**config.mk**
```make
export PLATFORM = asap7
export DESIGN_NAME = branch_predictor_flat
export DESIGN_NICKNAME = d
export VERILOG_FILES = /design/src/rtl/branch_predictor_if.sv /design/src/rtl/branch_predictor.sv /design/src/flat_wrapper.sv
export SDC_FILE = /design/constraint.sdc
export NUM_CORES = 2
export LEC_CHECK = 0
export BUFFER_PORTS_ARGS = -buffer_cell BUFx2_ASAP7_75t_R
export CAP_MARGIN = 20
export CORE_MARGIN = 0.75
export CORE_UTILIZATION = 40
export CORNER = WC
export CTS_BUF_LIST = BUFx4_ASAP7_75t_R BUFx8_ASAP7_75t_R
export CTS_CLUSTER_DIAMETER = 20
export DETAILED_ROUTE_END_ITERATION = 16
export RECOVER_POWER = 50
export SLEW_MARGIN = 20
export SYNTH_ARGS = -nofsm -noshare
export SYNTH_HDL_FRONTEND = slang
export SYNTH_SLANG_ARGS = --single-unit
```
**constraint.sdc**
```tcl
# times in ps, capacitances in fF
create_clock -name clk -period 1785 [get_ports clk]
set_input_delay 357 -clock clk [delete_from_list [all_inputs] [get_ports clk]]
set_output_delay 357 -clock clk [all_outputs]
set_load 0.5 [all_outputs]
```
**src/rtl/branch_predictor_if.sv**
```systemverilog
// Fetch-lookup and execute-update signals shared between the pipeline and the predictor.
interface branch_predictor_if;
    logic [31:0] fetch_pc;
    logic [31:0] predict_pc;
    logic        predict_taken;
    logic        predict_ret;
    logic        update_valid;
    logic [31:0] update_pc;
    logic [31:0] update_target;
    logic        update_taken;
    logic [1:0]  update_kind;

    // Pipeline side: presents fetch addresses and resolved branches, consumes predictions.
    modport master (
        output fetch_pc, update_valid, update_pc, update_target, update_taken, update_kind,
        input  predict_pc, predict_taken, predict_ret
    );

    // Predictor side.
    modport slave (
        input  fetch_pc, update_valid, update_pc, update_target, update_taken, update_kind,
        output predict_pc, predict_taken, predict_ret
    );
endinterface

```
**src/rtl/branch_predictor.sv**
```systemverilog
// Direct-mapped BTB with 2-bit direction counters plus a circular return-address stack.
// Lookup is purely combinational; every update lands on the next rising clock edge.
module branch_predictor #(
    parameter int unsigned BTB_ENTRIES = 16,
    parameter int unsigned RAS_DEPTH   = 8
) (
    input logic               clk,
    input logic               reset,
    branch_predictor_if.slave bp
);
    localparam int unsigned IDX    = $clog2(BTB_ENTRIES);
    localparam int unsigned TAG_W  = 30 - IDX;
    localparam int unsigned RAS_PW = $clog2(RAS_DEPTH);
    localparam int unsigned CNT_W  = RAS_PW + 1;

    localparam logic [1:0] KIND_BR   = 2'b00;
    localparam logic [1:0] KIND_JAL  = 2'b01;
    localparam logic [1:0] KIND_CALL = 2'b10;
    localparam logic [1:0] KIND_RET  = 2'b11;

    localparam logic [CNT_W-1:0] RAS_FULL = CNT_W'(RAS_DEPTH);

    // BTB storage; only the valid bits are reset, the rest is qualified by them.
    logic [BTB_ENTRIES-1:0] valid;
    logic [TAG_W-1:0]       tag_mem    [BTB_ENTRIES];
    logic [31:0]            target_mem [BTB_ENTRIES];
    logic [1:0]             ctr_mem    [BTB_ENTRIES];
    logic [1:0]             kind_mem   [BTB_ENTRIES];

    // RAS storage; ras_top addresses the most recent push when ras_count is non-zero.
    logic [31:0]       ras_mem [RAS_DEPTH];
    logic [RAS_PW-1:0] ras_top;
    logic [CNT_W-1:0]  ras_count;

    logic [IDX-1:0]   f_idx, u_idx;
    logic [TAG_W-1:0] f_tag, u_tag;
    logic             f_hit, u_hit;
    logic [31:0]      fall_through;
    logic             ras_empty;
    logic             do_push, do_pop;

    // Byte-offset bits carry no information for aligned instructions.
    logic unused_offset_bits;
    assign unused_offset_bits = ^{bp.fetch_pc[1:0], bp.update_pc[1:0]};

    assign f_idx        = bp.fetch_pc[IDX+1:2];
    assign f_tag        = bp.fetch_pc[31:IDX+2];
    assign u_idx        = bp.update_pc[IDX+1:2];
    assign u_tag        = bp.update_pc[31:IDX+2];
    assign f_hit        = valid[f_idx] && (tag_mem[f_idx] == f_tag);
    assign u_hit        = valid[u_idx] && (tag_mem[u_idx] == u_tag);
    assign fall_through = bp.fetch_pc + 32'd4;
    assign ras_empty    = (ras_count == '0);

    assign do_push = bp.update_valid && bp.update_taken && (bp.update_kind == KIND_CALL);
    assign do_pop  = bp.update_valid && bp.update_taken && (bp.update_kind == KIND_RET) && !ras_empty;

    // Next-PC selection from the current BTB entry and RAS top.
    always_comb begin
        bp.predict_pc    = fall_through;
        bp.predict_taken = 1'b0;
        bp.predict_ret   = 1'b0;
        if (f_hit) begin
            case (kind_mem[f_idx])
                KIND_BR: begin
                    if (ctr_mem[f_idx][1]) begin
                        bp.predict_pc    = target_mem[f_idx];
                        bp.predict_taken = 1'b1;
                    end
                end
                KIND_JAL, KIND_CALL: begin
                    bp.predict_pc    = target_mem[f_idx];
                    bp.predict_taken = 1'b1;
                end
                default: begin
                    if (!ras_empty) begin
                        bp.predict_pc    = ras_mem[ras_top];
                        bp.predict_taken = 1'b1;
                        bp.predict_ret   = 1'b1;
                    end
                end
            endcase
        end
    end

    // Valid bits: cleared asynchronously, set when a taken miss allocates an entry.
    always_ff @(posedge clk or posedge reset) begin
        if (reset) begin
            valid <= '0;
        end else if (bp.update_valid && !u_hit && bp.update_taken) begin
            valid[u_idx] <= 1'b1;
        end
    end

    // Entry payload: counter training on hits, rewrite or allocation on taken outcomes.
    always_ff @(posedge clk) begin
        if (bp.update_valid) begin
            if (u_hit) begin
                if (kind_mem[u_idx] == KIND_BR) begin
                    if (bp.update_taken) begin
                        if (ctr_mem[u_idx] != 2'b11) ctr_mem[u_idx] <= ctr_mem[u_idx] + 2'd1;
                    end else begin
                        if (ctr_mem[u_idx] != 2'b00) ctr_mem[u_idx] <= ctr_mem[u_idx] - 2'd1;
                    end
                end
                if (bp.update_taken) begin
                    target_mem[u_idx] <= bp.update_target;
                    kind_mem[u_idx]   <= bp.update_kind;
                end
            end else if (bp.update_taken) begin
                tag_mem[u_idx]    <= u_tag;
                target_mem[u_idx] <= bp.update_target;
                kind_mem[u_idx]   <= bp.update_kind;
                ctr_mem[u_idx]    <= 2'b10;
            end
        end
    end

    // RAS pointer/count: a push when full wraps onto the oldest slot and the count saturates.
    always_ff @(posedge clk or posedge reset) begin
        if (reset) begin
            ras_top   <= '0;
            ras_count <= '0;
        end else if (do_push) begin
            ras_top <= ras_top + 1'b1;
            if (ras_count != RAS_FULL) ras_count <= ras_count + 1'b1;
        end else if (do_pop) begin
            ras_top   <= ras_top - 1'b1;
            ras_count <= ras_count - 1'b1;
        end
    end

    // RAS data: the return address lands in the slot just above the current top.
    always_ff @(posedge clk) begin
        if (do_push) begin
            ras_mem[ras_top + 1'b1] <= bp.update_pc + 32'd4;
        end
    end
endmodule

```
**src/flat_wrapper.sv**
```systemverilog
// flat-port wrapper written by rule: the top's interface ports become plain ports
module branch_predictor_flat 
#(
    parameter int unsigned BTB_ENTRIES = 16,
    parameter int unsigned RAS_DEPTH   = 8
)
  (clk, reset, bp_fetch_pc, bp_update_valid, bp_update_pc, bp_update_target, bp_update_taken, bp_update_kind, bp_predict_pc, bp_predict_taken, bp_predict_ret);
  branch_predictor_if bp_i ();
  input logic clk;
  input logic reset;
  input wire logic [$bits(bp_i.fetch_pc)-1:0] bp_fetch_pc;
  input wire logic [$bits(bp_i.update_valid)-1:0] bp_update_valid;
  input wire logic [$bits(bp_i.update_pc)-1:0] bp_update_pc;
  input wire logic [$bits(bp_i.update_target)-1:0] bp_update_target;
  input wire logic [$bits(bp_i.update_taken)-1:0] bp_update_taken;
  input wire logic [$bits(bp_i.update_kind)-1:0] bp_update_kind;
  output wire logic [$bits(bp_i.predict_pc)-1:0] bp_predict_pc;
  output wire logic [$bits(bp_i.predict_taken)-1:0] bp_predict_taken;
  output wire logic [$bits(bp_i.predict_ret)-1:0] bp_predict_ret;
  assign bp_i.fetch_pc = bp_fetch_pc;
  assign bp_i.update_valid = bp_update_valid;
  assign bp_i.update_pc = bp_update_pc;
  assign bp_i.update_target = bp_update_target;
  assign bp_i.update_taken = bp_update_taken;
  assign bp_i.update_kind = bp_update_kind;
  assign bp_predict_pc = bp_i.predict_pc;
  assign bp_predict_taken = bp_i.predict_taken;
  assign bp_predict_ret = bp_i.predict_ret;
  branch_predictor #(.BTB_ENTRIES(BTB_ENTRIES), .RAS_DEPTH(RAS_DEPTH)) u_core (.clk(clk), .reset(reset), .bp(bp_i));
endmodule
```
==> impl_metrics.csv <==
group,metric,value,unit
clock_tree,clkTransAtPathRegs,24,ps
placed_design,place_congestion,0.591,
grt,grt_use_total,0.132,
setup_path,arrival,1274,ps
sta,rsz0062_at_grt,"false",
layout,area_growth,3.33,%
clock_tree,hold_buffers,0,
routing,antenna_left,0,
setup_path,start_kind,"input pin",
placed_design,port-buffer-count,135,
placed_design,preCtsSetupSlack,131,ps
grt,m3_usage,0.267,
routing,wl,30400,um
min_path,holdCritPathClass,"flop to flop",
synthesis,async_flop_share,0.0181,
clock_tree,ctsHtreeMaxLevel,4,
synthesis,ys_types,47,
synthesis,syn_area_per_cell,0.121,um2
routing,routed-wl-m3,14500,um
synthesis,yosysTopAreaCell,"DFFHQNx1",
synthesis,postSynthCellCount,8321,
floorplanning,coreArea,2510,um2
layout,final_nets,8177,
layout,final_cell_mix,"DFFHQNx1, NAND2x1, AO21x1, OA211x2, INVx1",
placed_design,dp_hpwl,18700,um
sta,hold_viol,0,
sta,fin_skew,14.5,ps
floorplanning,initial_core_util,0.403,
sta,tightest_slew,588,ps
floorplanning,rows,185,
setup_path,cp-end-kind,"primary output",
floorplanning,die_x,51.7,um
layout,drive_gt1_frac,0.281,
grt,grt_util_m2,0.306,
sta,slew_viol_final,933,
setup_path,worstPathRequired,1428,ps
synthesis,syn_area,1010,um2
grt,grtUsagem4,0.0397,
routing,wl_m2,11200,um
layout,diodes,0,
floorplanning,die_h,51.7,um
grt,grt_max_degree,94,
power_and_ir_drop,ir_drop,0.000913,V
synthesis,synthFlopType,"DFFHQNx1",
grt,grt_pass1_vias,64700,
synthesis,synth.area.top_cells,"DFFHQNx1, NAND2x1, OA211x2, AO21x1, NOR2x1",
power_and_ir_drop,finalPower,2.44,mW
synthesis,synth_top_area_share,0.361,
setup_path,crit_fanout,66,
routing,dr.pass1.iters,4,
synthesis,yosys_warnings,1,
sta,setup_slack,154,ps
layout,fillers,12300,
sta,setup_tns,0,ps
routing,num_vias,77000,
sta,hold_ws,79.2,ps
sta,min_period,1631,ps
clock_tree,cts_num_sinks,1271,
clock_tree,root_buffer,"BUFx8",
grt,busiest_layer,"M2",
clock_tree,clk_latency,168,ps
routing,via_per_inst,8.79,
sta,slew_headroom,-0.836,
synthesis,synth-seq-cells,1271,
sta,timing.fmax,613,MHz
power_and_ir_drop,leakage,11500,nW
routing,drt_iter0_markers,2058,
sta,fin_crit_sh,0.914,
clock_tree,cts_buffers,164,
grt,grt_pass1_wl,42300,um
sta,setup_viol,0,
setup_path,critical_path_class,"input pin to primary output",
clock_tree,postCtsSetupBuffers,0,
grt,grt-ovfl-total,0,
routing,wl_per_cell,3.47,um
floorplanning,io_pins,136,
clock_tree,tritoncts,"done",
run_status,violations,"slew limit",
run_status,status,"complete, but fails checks",
placed_design,placed_cell_area,995,um2
power_and_ir_drop,power_density,2340,nW/um2
clock_tree,clockBufferDepth,3,
routing,m4_length,3780,um
routing,route.detailed.drc,0,
synthesis,seq_area_frac_synth,0.369,
layout,layout_commonest_cell,"DFFHQNx1",
clock_tree,cts_resized,0,
run,cap_violations,0,
layout,finish.instance_area,1040,um2
floorplanning,dieArea,2670,um2
==> through the flow <==
stage / utilization / std cells
after global placement: 0.397 / 8435
final: 0.416 / 8755
after detailed placement: 0.397 / 8444
after global routing: 0.416 / 8755
after CTS: 0.415 / 8735
after floorplan: - / 8343
==> worst paths after layout <==
| path | from | to | slack (ps) | depth (start not counted) |
|---|---|---|---|---|
| min in group asynchronous | reset | u_core.ras_count[2]$_DFFE_PP0P_ | 279 | 3 |
| min | u_core.ras_mem[3][3]$_DFFE_PP_ | u_core.ras_mem[3][3]$_DFFE_PP_ | 79 | 1 |
| max in group asynchronous | reset | u_core.valid[2]$_DFFE_PP0P_ | 1457 | 3 |
| max reg2reg | u_core.tag_mem[7][3]$_DFFE_PP_ | u_core.tag_mem[7][12]$_DFFE_PP_ | 775 | 12 |
| min reg2reg | u_core.ras_mem[3][3]$_DFFE_PP_ | u_core.ras_mem[3][3]$_DFFE_PP_ | 79 | 1 |
| max | bp_fetch_pc[3] | bp_predict_pc[25] | 154 | 14 |
==> routing by layer <==
metal / part of all wire / vias to the layer above
M1: - / 27700
M2: 0.37 / 43200
M3: 0.48 / 5397
M4: 0.12 / 612
M5: 0.030 / 4
M6: 0.000033 / 0
M7: 0 / -
==> cell families (layout without fill, tap and decap cells) <==
kind of cell	after synthesis	after routing	share of synthesized area
AOI/OAI and AO/OA	2648	2648	0.280
xor gates and xnor gates	74	74	0.0118
and+or+nand+nor	2770	2770	0.245
buffers and inverters	1555	1410	0.0935
adders and majority gates	2	2	0.000405
other	1	23	0.0000434
DFF	1271	1271	0.369
==> area by class of cell <==
class                      instances  area (um2)  share of cell area
tap                              557        16.2              0.0156
timing repair buffer             350        32.1              0.0308
inverter                         769        33.9              0.0325
clock buffer                     264        42.1              0.0404
sequential                      1271         373               0.357
clock inverter                    27        2.84             0.00273
tie                               23        1.01            0.000965
multi-input combinational       5494         542               0.520
==> state kept, by name, indices dropped and copies added, names as in the netlist <==
register,cells
u_core.ctr_mem,32
u_core.kind_mem,32
u_core.ras_count,4
u_core.ras_mem,256
u_core.ras_top,3
u_core.tag_mem,416
u_core.target_mem,512
u_core.valid,16
==> synth_stat cells, types with 34 or more instances <==
master    count
XNOR2x2      61
OR4x1        34
AO31x2       35
BUFx2       700
OR2x2        41
DFFHQNx1   1248
OA21x2      382
AOI21x1     125
INVx1       768
AO21x1      942
NAND2x1    1072
AND2x2       87
OA211x2     782
AO21x2      182
BUFx3        48
OAI21x1      85
AO32x1       37
OA31x2       42
OR3x1       271
AND3x1      567
NOR2x1      604
==> worst max-delay path: stages <==
cell      delay (ps)
BUFx8             64
INVx4             95
OA211x2           98
OR3x1             46
OA211x2           62
OR3x1             54
AOI211x1          74
AND4x1            78
AND5x1           102
BUFx6f            51
BUFx6f            33
AO32x1            49
AO21x1            35
BUFx2             30
==> where the power goes <==
part	switching, mW	internal [mW]	leakage (nW)
clock	0.251	0.355	812
combinational	0.319	0.402	6730
sequential	0.129	0.972	3980
total	0.699	1.73	11500
Power figures use the tool's default switching activity.
